File: src/rtl/keypad_responder_pkg.sv
// Shared constants, state encoding and row decode for the keypad responder
// and any scanner-side monitors.
package keypad_responder_pkg;

  localparam logic [3:0] ROW_IDLE = 4'b1111;
  localparam logic [3:0] COL_IDLE = 4'b1111;
  localparam logic [3:0] ROW0     = 4'b1110;
  localparam logic [3:0] ROW1     = 4'b1101;
  localparam logic [3:0] ROW2     = 4'b1011;
  localparam logic [3:0] ROW3     = 4'b0111;

  typedef enum logic [1:0] {
    IDLE    = 2'd0,
    PRESS   = 2'd1,
    RELEASE = 2'd2
  } state_t;

  // Returns {valid, row index}; anything but a single low strobe is invalid.
  function automatic logic [2:0] row_decode(input logic [3:0] row);
    logic [2:0] res;
    case (row)
      ROW0:    res = 3'b100;
      ROW1:    res = 3'b101;
      ROW2:    res = 3'b110;
      ROW3:    res = 3'b111;
      default: res = 3'b000;
    endcase
    return res;
  endfunction

endpackage

File: src/rtl/keypad_frame_tick.sv
// Frame-end detector: one tick when the scanner leaves the last row (0111).
module keypad_frame_tick
  import keypad_responder_pkg::*;
(
  input  logic       clk,
  input  logic       rst,
  input  logic [3:0] row,
  output logic       tick
);

  logic [3:0] prev_row;

  always_ff @(posedge clk or posedge rst) begin
    if (rst) prev_row <= ROW_IDLE;
    else     prev_row <= row;
  end

  assign tick = (prev_row == ROW3) && (row != ROW3);

endmodule

File: src/rtl/keypad_responder.sv
// Keypad responder: closes one matrix contact for a number of scan frames,
// then enforces a released gap before taking the next command.
module keypad_responder
  import keypad_responder_pkg::*;
#(
  parameter int HOLD_SCANS    = 4,
  parameter int RELEASE_SCANS = 2
) (
  input  logic       clk,
  input  logic       rst,
  input  logic       cmd_valid,
  output logic       cmd_ready,
  input  logic [3:0] cmd_key,
  input  logic [3:0] cmd_hold,
  input  logic       cmd_abort,
  input  logic [3:0] keypadRow,
  output logic [3:0] keypadCol,
  output logic       pressed,
  output logic       done,
  output logic       proto_err
);

  localparam logic [3:0] HOLD_DEF = 4'(HOLD_SCANS);
  localparam logic [3:0] REL_LEN  = 4'(RELEASE_SCANS);

  state_t     state_q, state_d;
  logic [3:0] key_q, key_d;
  logic [3:0] hold_q, hold_d;
  logic [3:0] cnt_q, cnt_d;
  logic       pressed_d, ready_d, done_d;
  logic [3:0] col_d;
  logic [2:0] row_info;
  logic       row_ok;
  logic       tick;

  keypad_frame_tick u_tick (
    .clk  (clk),
    .rst  (rst),
    .row  (keypadRow),
    .tick (tick)
  );

  assign row_info = row_decode(keypadRow);
  assign row_ok   = row_info[2];

  // Column drive uses next-cycle press state so keypadCol and pressed move together.
  always_comb begin
    state_d   = state_q;
    key_d     = key_q;
    hold_d    = hold_q;
    cnt_d     = cnt_q;
    pressed_d = pressed;
    ready_d   = cmd_ready;
    done_d    = 1'b0;
    case (state_q)
      IDLE: begin
        if (cmd_valid && cmd_ready) begin
          key_d     = cmd_key;
          hold_d    = (cmd_hold == 4'd0) ? HOLD_DEF : cmd_hold;
          cnt_d     = 4'd0;
          state_d   = PRESS;
          pressed_d = 1'b1;
          ready_d   = 1'b0;
        end
      end
      PRESS: begin
        if (cmd_abort) begin
          state_d   = RELEASE;
          cnt_d     = 4'd0;
          pressed_d = 1'b0;
        end else if (tick && (cnt_q != hold_q)) begin
          if (cnt_q + 4'd1 == hold_q) begin
            state_d   = RELEASE;
            cnt_d     = 4'd0;
            pressed_d = 1'b0;
          end else begin
            cnt_d = cnt_q + 4'd1;
          end
        end
      end
      RELEASE: begin
        if (tick && (cnt_q != REL_LEN)) begin
          if (cnt_q + 4'd1 == REL_LEN) begin
            state_d = IDLE;
            cnt_d   = 4'd0;
            done_d  = 1'b1;
            ready_d = 1'b1;
          end else begin
            cnt_d = cnt_q + 4'd1;
          end
        end
      end
      default: begin
        state_d   = IDLE;
        cnt_d     = 4'd0;
        pressed_d = 1'b0;
        ready_d   = 1'b1;
      end
    endcase

    col_d = COL_IDLE;
    if (pressed_d && row_ok && (row_info[1:0] == key_d[3:2]))
      col_d[key_d[1:0]] = 1'b0;
  end

  always_ff @(posedge clk or posedge rst) begin
    if (rst) begin
      state_q   <= IDLE;
      key_q     <= 4'd0;
      hold_q    <= 4'd0;
      cnt_q     <= 4'd0;
      keypadCol <= COL_IDLE;
      pressed   <= 1'b0;
      cmd_ready <= 1'b1;
      done      <= 1'b0;
      proto_err <= 1'b0;
    end else begin
      state_q   <= state_d;
      key_q     <= key_d;
      hold_q    <= hold_d;
      cnt_q     <= cnt_d;
      keypadCol <= col_d;
      pressed   <= pressed_d;
      cmd_ready <= ready_d;
      done      <= done_d;
      proto_err <= proto_err | (pressed & ~row_ok);
    end
  end

endmodule
File: config.mk
export PLATFORM = ihp-sg13g2
export DESIGN_NAME = keypad_responder
export DESIGN_NICKNAME = d
export VERILOG_FILES = /design/src/rtl/keypad_responder_pkg.sv /design/src/rtl/keypad_frame_tick.sv /design/src/rtl/keypad_responder.sv
export SDC_FILE = /design/constraint.sdc
export NUM_CORES = 1
export LEC_CHECK = 0
export BUFFER_PORTS_ARGS = -buffer_cell sg13g2_buf_2
export CORE_MARGIN = 18
export CORE_UTILIZATION = 30
export CTS_CLUSTER_SIZE = 5
export DETAILED_ROUTE_END_ITERATION = 10
export MAX_ROUTING_LAYER = Metal4
export SLEW_MARGIN = 25
export SYNTH_ARGS = -nofsm -noshare
export SYNTH_HDL_FRONTEND = slang
export SYNTH_SLANG_ARGS = --single-unit
File: constraint.sdc
create_clock -name clk -period 1 [get_ports clk]
set_input_delay 0.1 -clock clk [delete_from_list [all_inputs] [get_ports clk]]
set_output_delay 0.1 -clock clk [all_outputs]
set_load 0.05 [all_outputs]
## Word-level counts from Yosys, hierarchy flattened

Index checks and enable logic that the tools add are counted.

- Eq/ne operators: 18
- Bitwise operators: 5
- Muxes and demuxes: 33
- Order comparisons: 2
- Reductions and logical operators: 13
- Add/subtract/negate cells: 1

Operators by type and width:

| kind | number |
|---|---|
| $mux 4 | 10 |
| $eq 4x4->1 const B | 3 |
| $mux 2 | 6 |
| $pmux 3 s4 | 1 |
| $pmux 4 s3 | 1 |
| $mux 1 | 11 |
| $eq 4x3->1 const B | 2 |
| $logic_and 1x1->1 | 7 |
| $ne 2x2->1 const B | 3 |
| $ne 3x3->1 const B | 2 |
| $pmux 1 s3 | 2 |
| $pmux 2 s3 | 1 |
| $reduce_and 5->1 | 1 |
| $add 4x1->4 const B | 1 |
| $eq 4x2->1 const B | 1 |
| $eq 4x4->1 | 1 |
| $logic_not 4->1 | 1 |
| $ne 4x2->1 const B | 1 |
| $ne 4x3->1 const B | 1 |
| $ne 4x4->1 | 1 |
| $not 4->4 | 1 |
| $reduce_and 4->1 | 1 |
| $lt 2x3->1 const B | 1 |
| $reduce_and 3->1 | 1 |
| other kinds (10) | 11 |

- Input bits: 16
- Flip-flop bits (word level): 26
- Word-level logic and storage cells: 82
- Output and inout bits: 8

## Depth between registers and ports, before layout

Gate-level depths: netlist of run 1.

- Word-level depth: 9
- Gate-level depth with buffers: 8
- Depth with buffers taken out: 6

## Hierarchy

From an unflattened synthesis of run 1, not the netlist that was laid out.

- Cell total of the unflattened synthesis: 160
- Area, all modules: 2,627.0 µm²

Modules (own cells, without submodules):

| module | area an instance (µm²) | instances | cells an instance | sequential area each (µm²) |
|---|---|---|---|---|
| keypad_responder | 2,342.2 | 1 | 148 | 1,077.8 |
| keypad_frame_tick | 284.9 | 1 | 12 | 196.0 |

## Least setup slack after synthesis of run 1

No wires, ideal clock.

- Kind: flip-flop to flip-flop
- Start point: reg cnt_q[3]
- End point: reg pressed
- Library setup time: 0.123 ns
- Arrival time: 0.999 ns
- Path slack: -0.122 ns
- Cell stages (with the launch flop): 8
- Clock period less this slack: 1.122 ns
- Path through: dfrbpq_1 xnor2_1 mux2_1 a21o_1 a21oi_2 and2_1 buf_8 o21ai_1

- Word-level cells in the longest chain between the ends: 6
- Elaborated cells between the ends (all ways): 8
- Classes of those cells: 1 x add/sub; 2 x eq/ne; 4 x mux; 1 x reduce/logical

Ends and longest elaborated chain:

| item | line | RTL |
|---|---|---|
| start: declaration | keypad_responder.sv:29 | `logic [3:0] cnt_q, cnt_d;` |
| start signal: assignment | keypad_responder.sv:121 | `cnt_q <= cnt_d;` |
| $add 4x1->4 | keypad_responder.sv:72 | `if (cnt_q + 4'd1 == hold_q) begin` |
| $eq 4x4->1 | keypad_responder.sv:72 |  |
| $mux 1 | keypad_responder.sv:72 |  |
| $mux 1 (*) | keypad_responder.sv:71 | `end else if (tick && (cnt_q != hold_q)) begin` |
| $mux 1 (*) | keypad_responder.sv:67 | `if (cmd_abort) begin` |
| $pmux 1 s3 (*) | keypad_responder.sv:55 | `case (state_q)` |
| named net pressed_d | keypad_responder.sv:30 | `logic pressed_d, ready_d, done_d;` |
| end signal: assignment | keypad_responder.sv:123 | `pressed <= pressed_d;` |
| end: declaration | keypad_responder.sv:18 | `output logic pressed,` |

Mark *: on every way through the listed nets, which the timed path passes. The rest lies on a longest branch.
A chain may end at the register's enable or synchronous reset.

## Worst setup path after layout of run 1

- Start point: reg cnt_q[3]
- End point: reg state_q[1]

- Word-level cells in the longest chain between the ends: 4
- Elaborated cells between the ends (all ways): 12
- Classes of those cells: 1 x add/sub; 8 x eq/ne; 3 x reduce/logical

Ends and longest elaborated chain:

| item | line | RTL |
|---|---|---|
| $add 4x1->4 (tied with other cells) | keypad_responder.sv:72, keypad_responder.sv:83 |  |
| $eq 4x4->1 (tied with other cells) | keypad_responder.sv:72 |  |
| $ne 3x3->1 (no source line) / $ne 2x2->1 (equally long branches) | n/a |  |
| $reduce_and 5->1 (no source line) (*) | n/a |  |
| end signal: assignment | keypad_responder.sv:118 | `state_q <= state_d;` |
| end: declaration | keypad_responder.sv:26 | `state_t state_q, state_d;` |

Every way passes the cells marked *; elsewhere a longest branch is shown, timed or not.

==> flow_summary.yaml, run 1 <==
final_layout:
  stdcell_count: 249
  antenna_cells: 0
  syn_to_final_growth_pct: 28.4
  layout-drive-gt1-share_pct: 23.7
  final_nets: 265
timing:
  fin_crit_ns: 1.15
  setup_viol: 12
  finalWorstSetupSlack_ns: -0.146
  rsz0062_at_grt: "yes"
  final.period_utilization_pct: 115
  slew_headroom_pct: 92.2
  drv_fanout: 0
  worst_pin_slew_ns: 0.196
  final.setup.tns_ns: -1.15
  fin_skew_ns: 0.00269
  max_freq_mhz: 873
  worst_hold_slack_ns: 0.102
  drv_slew: 0
  hold_viol: 0
floorplanning:
  die-area_um2: 17100
  fp.coreArea_um2: 8580
  num_tap_cells: 0
  die_w_um: 131
  io_pins: 24
  start_util_pct: 31.5
  die_h_um: 131
  std_cell_rows: 24
synth:
  syn-instance-count: 160
  synth.distinct_cells: 28
  ys_seq_elements: 26
  seq_area_frac_synth_pct: 47.2
  syn-num-nets: 176
  synthFlopType: "dfrbpq_1"
  yosys_warnings: 1
  avgSynthCellArea_um2: 16.9
  syn_area_um2: 2700
hold_path:
  min_to: "hold_q[0]"
  hold_start: "cmd_hold[0]"
  hold_path_class: "in2reg"
  holdPathStages: 2
cts:
  cts_tree: "built"
  clk_latency_ns: 0.19
  h-tree-depth: 2
  cts_made_buffers: 5
  cts_max_path_buffers: 2
  clock-root-buffer: "buf_4"
  path_clk_slew_ns: 0.05
  hold_buffers: 0
  clock-sinks: 26
critical_path:
  cpMaxStageDelayCell: "dfrbpq_2"
  r2r_setup_slack_ns: -0.15
  start_kind: "flop"
  cp-end-kind: "flop"
  path_common_cell: "mux2_1"
  crit_path_cell_trace: "xnor2_1 -> mux2_1 -> a21o_1 -> a21oi_2 -> buf_2 -> nand2_2 -> mux2_1"
  critical_path.max_stage_delay_ns: 0.20
  cp_max_fo: 3
  arrival_ns: 1.22
  r2r_end: "state_q[1]"
  reg2reg_from: "cnt_q[3]"
  worstPathRequired_ns: 1.08
  worstSetupPathType: "reg2reg"
  rr_worst_depth: 7
placement:
  portBuffers: 23
  post-dp-hpwl_um: 3910
  place_congestion: 0.602
  place_inst: 237
route:
  avgRoutedWirePerCell_um: 20.0
  drt-initial-drc-count: 40
  ant_nets: 0
  drc: 0
  vias: 1359
  dr.pass1.iters: 4
  wl_um: 4990
  vias_per_cell: 5.46
power:
  ir_drop_mv: 8.54
  power_frac_seq_pct: 73.2
  power.density_nw_per_um2: 551
  p_clk_share_pct: 21.5
  finalPower_mw: 1.91
  swShare_pct: 14.5
  p_sw_mw: 0.277
  p_leak_nw: 335
  cell_internal_pwr_mw: 1.63
  p_comb_share_pct: 5.3
global_routing:
  grt_max_degree: 9
  grt_pass1_vias: 1431
  antenna_found_initial: 0
  grt_pass1_wl_um: 8240
  grt-ovfl-total: 0
  grt_use_total_pct: 5.87
status:
  status: "finished, violations left"
  violations: "negative setup slack"
flow_run:
  cap_violations: 0
## power by group through the flow
stage | Sequential [mW] | Combinational (mW) | Clock, mW
4_1_cts | 1.40 | 0.101 | 0.430
3_5_place_dp | 1.41 | 0.101 | 0
2_1_floorplan | 1.41 | 0.0478 | 0
6_report | 1.40 | 0.101 | 0.411
3_3_place_gp | 1.41 | 0.0995 | 0
5_1_grt | 1.40 | 0.113 | 0.466
## state kept, by name, summed over array words and instances (netlist names)
name             cells
proto_err            1
cmd_ready            1
state_q              2
key_q                4
keypadCol            4
u_tick.prev_row      4
done                 1
pressed              1
hold_q               4
cnt_q                4
## logic make-up after synthesis
kind of cell,share of synthesized area [%]
AOI/OAI and AO/OA,10.0
muxes,8.07
and+or+nand+nor,24.7
xor gates and xnor gates,3.77
buffers and inverters,6.25
DFF,47.2
## cell usage in the layout (no fill, tap or decap), drive strengths merged
cell type	count
a21o	2
a21oi	6
a221oi	4
a22oi	5
and2	4
buf	92
dfrbpq	26
inv	18
mux2	12
nand2	11
nand2b	11
nand3	13
nand3b	5
nand4	4
nor2	6
nor2b	6
nor3	4
nor4	1
o21ai	8
or3	2
or4	2
xnor2	7
## area by class of cell
type	instances	area [µm²]
clock buffer	5	72.6
clock inverter	2	10.9
fill	550	5110
inverter	16	88.9
multi-input combinational	113	1290
sequential	26	1280
timing repair buffer	87	726
## per-layer routing
metal | global-route usage [%] | vias to the layer above | wire [µm]
Metal5 | - | - | 0
Metal2 | 10.3 | 583 | 2650
Metal1 | - | 758 | -
Metal4 | 0.137 | 0 | 106
Metal3 | 6.87 | 18 | 2230
## critical path: cells and delay by family, from the launching register on
kind / cells / cell delay, ns
DFF: 1 / 0.20
muxes: 2 / 0.33
xor gates and xnor gates: 1 / 0.13
AOI/OAI and AO/OA: 2 / 0.21
and+or+nand+nor: 1 / 0.06
buffers and inverters: 1 / 0.11
## per-stage QoR
| stage | setup WS, ns | instance area (µm²) | util (%) |
|---|---|---|---|
| after floorplan | -0.0897 | 2700 | - |
| after detailed placement | -0.186 | 3310 | 38.6 |
| after CTS | -0.146 | 3440 | 40.1 |
| final | -0.146 | 3470 | 40.4 |
| after global placement | -0.165 | 3310 | 38.6 |
| after global routing | -0.234 | 3470 | 40.4 |
## cell usage after synthesis, types with 5 or more instances
master	instances	area share, %
inv_1	15	3.0
mux2_1	12	8.1
nand3b_1	5	2.4
a21oi_1	5	1.7
o21ai_1	8	2.7
nand2_1	10	2.7
nand2b_1	11	3.7
dfrbpq_1	26	47
nor2_1	6	1.6
nand3_1	13	4.4
a22oi_1	5	2.0
xnor2_1	7	3.8
## worst max-delay path by stage
stage,startpoint,to,slack [ns],depth (start not counted)
6_report,cnt_q[3],state_q[1],-0.15,7
5_1_grt,cnt_q[3],state_q[1],-0.23,8
4_1_cts,cnt_q[3],state_q[1],-0.15,7
3_5_place_dp,cnt_q[2],cnt_q[0],-0.19,8
3_3_place_gp,cnt_q[2],cnt_q[0],-0.17,8
2_1_floorplan,cnt_q[3],pressed,-0.09,7
## repair_timing
item / CTS / global route
resized for setup: 5 / 5
setup buffers: 4 / 1
pin swaps: 11 / 10
setup endpoints to repair: 19 / 18
(Power assumes the default switching activity.)
==> run 2, diff against run 1 <==
SETUP_SLACK_MARGIN = 0.05   (was not set)
==> run 2 against run 1 <==
Against the previous run: register-to-register slack about the same; clock skew grew 0.0024 ns; global-route usage shrank 0.45 points; combinational power about the same; the run still ends with negative setup slack unresolved; die area stayed put; first-iteration DRC count is 20% higher; total power grew 0.49%; fmax rose by 1.2%; largest cell class unchanged; sequential share of layout area up 0.52 points; critical path type unchanged; utilization down 0.51 points; hold slack is essentially flat; highest routed layer unchanged; critical endpoint unchanged.
==> flow_summary.yaml, run 2 (synthesis gave the netlist of run 1 again) <==
critical_path:
  worstSetupPathType: "reg2reg"
  arrival_ns: 1.22
  worstPathRequired_ns: 1.08
  cp_max_fo: 5
  cp-end-kind: "flop"
  start_kind: "flop"
global_routing:
  grt_pass1_vias: 1366
  antenna_found_initial: 0
  grt_pass1_wl_um: 7580
  grt-ovfl-total: 0
  grt_max_degree: 9
  grt_use_total_pct: 5.42
floorplanning:
  start_util_pct: 31.5
  fp.coreArea_um2: 8580
  std_cell_rows: 24
  num_tap_cells: 0
  die_w_um: 131
  die_h_um: 131
  die-area_um2: 17100
  io_pins: 24
placement:
  portBuffers: 23
  post-dp-hpwl_um: 3760
  place_congestion: 0.597
power:
  p_clk_share_pct: 22.1
  ir_drop_mv: 5.23
  power.density_nw_per_um2: 561
  p_sw_mw: 0.276
  cell_internal_pwr_mw: 1.64
  p_leak_nw: 331
  p_comb_share_pct: 5.1
  swShare_pct: 14.4
  power_frac_seq_pct: 72.8
final_layout:
  fin_util_pct: 39.9
  layout_common_cells: "buf_1, buf_2, dfrbpq_1"
  multi_input_area_um2: 1290
  final_common_cell: "buf_1"
  layout-drive-gt1-share_pct: 22.9
  syn_to_final_growth_pct: 26.8
  antenna_cells: 0
  seq_area_um2: 1280
  nFillCells: 572
  final_nets: 260
timing:
  worst_pin_slew_ns: 0.216
  drv_fanout: 0
  finalWorstSetupSlack_ns: -0.132
  drv_slew: 0
  rsz0062_at_grt: "yes"
  final.setup.tns_ns: -1.14
  hold_viol: 0
  fin_crit_ns: 1.13
  max_freq_mhz: 883
  fin_skew_ns: 0.00504
  final.period_utilization_pct: 113
  setup_viol: 12
  slew_headroom_pct: 91.4
cts:
  clock-sinks: 26
  path_clk_slew_ns: 0.05
  cts_max_path_buffers: 2
  h-tree-depth: 2
  cts_tree: "built"
  cts_made_buffers: 5
  hold_buffers: 0
  clk_latency_ns: 0.20
  clock-root-buffer: "buf_4"
flow_run:
  cap_violations: 0
route:
  dr.pass1.iters: 4
  wl_um: 4750
  drc: 0
  ant_nets: 0
  vias: 1317
  avgRoutedWirePerCell_um: 19.4
  drt-initial-drc-count: 48
  vias_per_cell: 5.38
status:
  violations: "negative setup slack"
  status: "finished, violations left"
hold_path:
  hold_path_class: "in2reg"
==> run 2: changes by cell type in the layout (fill, tap and decap cells not counted) <==
cell      before  now
a21oi_2        4    3
buf_4          5    6
nor2_1         6    5
nor2b_2        3    4
buf_1         51   52
nor2b_1        3    2
nor2_2         0    1
dfrbpq_1      22   21
buf_2         34   29
buf_8          2    1
dfrbpq_2       4    5
a21oi_1        2    3
==> run 2: layer usage <==
| layer | track usage [%] | vias up | wire length, µm |
|---|---|---|---|
| Metal1 | - | 744 | - |
| Metal2 | 9.69 | 563 | 2650 |
| Metal3 | 6.16 | 10 | 1990 |
| Metal4 | 0.164 | 0 | 110 |
| Metal5 | - | - | 0 |
==> run 2: repair_timing <==
action | in CTS | in global routing
hold endpoints to repair | 0 | 0
setup endpoints to repair | 19 | 18
setup buffers | 3 | 2
cloned | 0 | 0
gates resized for setup | 10 | 2
pin swaps | 10 | 10
==> run 2: layout make-up <==
type                       count  area share [%]
sequential                    26            37.5
clock buffer                   6            2.33
inverter                      16            2.60
timing repair buffer          82            19.6
multi-input combinational    113            37.6
clock inverter                 2           0.318
==> run 2: path summary, 6_finish.rpt <==
path,startpoint,endpoint,slack [ns],cells past startpoint
max,cnt_q[3],state_q[1],-0.13,8
min,cmd_hold[0],hold_q[0],0.10,2
max reg2reg,cnt_q[3],state_q[1],-0.13,8
min reg2reg,proto_err,proto_err,0.30,1
max in group asynchronous,rst,cmd_ready,0.49,3
min in group asynchronous,rst,keypadCol[0],0.22,2
==> run 2: critical path, cell delays in order (launching register included) <==
cell and delay (ns):
dfrbpq_2 0.19, buf_1 0.09, nor2_1 0.14, a21oi_1 0.12, a21o_1 0.13, a21oi_2 0.08
buf_8 0.09, nand2_2 0.05, mux2_1 0.13
==> run 2: power by group through the flow <==
stage | Sequential (mW) | Combinational [mW] | Clock, mW
finish | 1.40 | 0.0977 | 0.423
global route | 1.40 | 0.110 | 0.475
CTS | 1.40 | 0.0984 | 0.436
detailed placement | 1.41 | 0.0979 | 0
global placement | 1.41 | 0.0966 | 0
floorplan | 1.41 | 0.0480 | 0
==> run 2: per-stage QoR <==
step | power, mW | worst slack, ns | hold WS (ns) | area [µm²] | std cells
floorplan | 1.46 | -0.0896 | 0.151 | 2710 | 160
CTS | 1.93 | -0.120 | 0.0916 | 3400 | 243
finish | 1.92 | -0.132 | 0.102 | 3420 | 245
global route | 1.98 | -0.210 | 0.0859 | 3420 | 245
detailed placement | 1.51 | -0.145 | 0.284 | 3260 | 232
global placement | 1.51 | -0.138 | 0.280 | 3260 | 232
==> run 3, diff against run 2 <==
REMOVE_ABC_BUFFERS = 1   (was not set)
==> run 3 against run 2 <==
Against the previous run: the flow still finishes with violations (negative setup slack); total power is 1.0% lower; clock-buffer cell count is 1 lower; hold slack worse by 0.038 ns; global-route usage is 0.074 points lower; sequential power hardly changed; die area stayed put; via count is 0.15% higher; fmax is 0.55% higher; setup slack better by 0.0062 ns; final area is 1.3% higher; largest power group unchanged; highest routed layer unchanged.
==> flow_summary.yaml, run 3 (synthesis gave the netlist of run 1 again) <==
route:
  ant_nets: 0
  drc: 0
  metal2_length_um: 2330
  wl_um: 4630
  vias: 1319
  route.metal3.wl_um: 2210
  vias_per_cell: 5.45
  dr.pass1.iters: 4
  avgRoutedWirePerCell_um: 19.1
  top_layer: "Metal4"
  wl_metal4_um: 97
  drt-initial-drc-count: 88
global_routing:
  grt_pass1_vias: 1387
  grt_max_degree: 9
  grt_use_total_pct: 5.35
  grt_pass1_wl_um: 7620
  antenna_found_initial: 0
  grt-ovfl-total: 0
final_layout:
  syn_to_final_growth_pct: 28.5
  multi_input_area_um2: 1290
  final_nets: 258
  nFillCells: 547
  seq_area_um2: 1280
  antenna_cells: 0
  layout-drive-gt1-share_pct: 26.4
  stdcell_count: 242
  layout_common_cells: "buf_1, buf_2, dfrbpq_1"
  final_common_cell: "buf_1"
critical_path:
  r2r_setup_slack_ns: -0.13
  crit_path_cell_trace: "xnor2_1 -> mux2_1 -> a21o_1 -> a21oi_2 -> buf_2 -> nand3_1 -> a22oi_1"
  crit_end: "cmd_ready"
  arrival_ns: 1.19
  rr_worst_depth: 7
  critical_path.max_stage_delay_ns: 0.20
  cp_num_buf_inv: 1
  reg2reg_from: "hold_q[3]"
  setup.worst_path.start: "hold_q[3]"
  worstSetupPathType: "reg2reg"
  critPathTopFamily: "compound AO/OA/AOI/OAI gates"
  cp_max_fo: 3
  start_kind: "flop"
  worstPathRequired_ns: 1.06
  cp-end-kind: "flop"
  cpMaxStageDelayCell: "dfrbpq_1"
  r2r_end: "cmd_ready"
  path_depth: 7
cts:
  cts_tree: "built"
  cts_max_path_buffers: 2
  cts_made_buffers: 5
  clock-root-buffer: "buf_4"
  h-tree-depth: 2
  path_clk_slew_ns: 0.04
  clk_latency_ns: 0.20
  clock-sinks: 26
timing:
  slew_headroom_pct: 91.6
  fin_crit_ns: 1.13
  fin_skew_ns: 0.00788
  final.period_utilization_pct: 113
  hold_viol: 0
  drv_fanout: 0
  worst_pin_slew_ns: 0.209
  worst_hold_slack_ns: 0.0636
  setup_viol: 12
  finalWorstSetupSlack_ns: -0.126
  max_freq_mhz: 888
  drv_slew: 0
  final.setup.tns_ns: -1.27
  rsz0062_at_grt: "yes"
floorplanning:
  die_h_um: 131
  die-area_um2: 17100
  start_util_pct: 31.5
  die_w_um: 131
  fp.coreArea_um2: 8580
  std_cell_rows: 24
  num_tap_cells: 0
  io_pins: 24
power:
  p_sw_mw: 0.269
  p_leak_nw: 335
  p_comb_share_pct: 5.0
  ir_drop_mv: 4.37
  power_frac_seq_pct: 73.6
  p_clk_share_pct: 21.4
  power.density_nw_per_um2: 548
  cell_internal_pwr_mw: 1.63
  swShare_pct: 14.2
placement:
  place_inst: 228
  portBuffers: 23
  post-place-ws_ns: -0.166
  post-dp-hpwl_um: 3660
  place_congestion: 0.583
flow_run:
  cap_violations: 0
status:
  violations: "negative setup slack"
  status: "finished, violations left"
hold_path:
  hold_path_class: "in2reg"
run 3: layer usage:
metal | track usage [%] | vias to the layer above
Metal5 | - | -
Metal1 | - | 744
Metal3 | 6.61 | 20
Metal2 | 8.98 | 555
Metal4 | 0.0274 | 0
run 3: power by group through the flow:
| stage | Sequential [mW] | Combinational (mW) | Clock, mW |
|---|---|---|---|
| 3_5_place_dp | 1.41 | 0.0947 | 0 |
| 2_1_floorplan | 1.41 | 0.0420 | 0 |
| 3_3_place_gp | 1.41 | 0.0938 | 0 |
| 4_1_cts | 1.40 | 0.0950 | 0.423 |
| 5_1_grt | 1.40 | 0.105 | 0.466 |
| 6_report | 1.40 | 0.0943 | 0.406 |
run 3: area by class of cell:
cell class | count | area share [%]
Clock inverter | 2 | 0.314
Timing Repair Buffer | 80 | 20.8
Sequential cell | 26 | 37.0
Inverter | 16 | 2.62
Clock buffer | 5 | 2.09
Multi-Input combinational cell | 113 | 37.2
run 3: stage by stage:
step	utilization [%]	power (mW)	area [µm²]
floorplan	-	1.46	2620
global placement	37.4	1.51	3210
detailed placement	37.4	1.51	3210
CTS	39.2	1.91	3360
global route	40.4	1.97	3470
finish	40.4	1.90	3470
run 3: worst min-delay path by stage:
| stage | from | to | slack [ns] | cells after the start |
|---|---|---|---|---|
| after detailed placement | keypadRow[2] | u_tick.prev_row[2] | 0.27 | 2 |
| after floorplan | keypadRow[1] | u_tick.prev_row[1] | 0.15 | 1 |
| after global routing | keypadRow[2] | u_tick.prev_row[2] | 0.06 | 2 |
| final | keypadRow[2] | u_tick.prev_row[2] | 0.06 | 2 |
| after CTS | keypadRow[2] | u_tick.prev_row[2] | 0.06 | 2 |
| after global placement | keypadRow[2] | u_tick.prev_row[2] | 0.27 | 2 |
run 3: what timing repair did:
action                     in CTS  in global routing
pin swaps                      11                  9
setup endpoints to repair      20                 20
setup buffers                   3                  4
hold buffers                    0                  0
resized for setup               8                 13
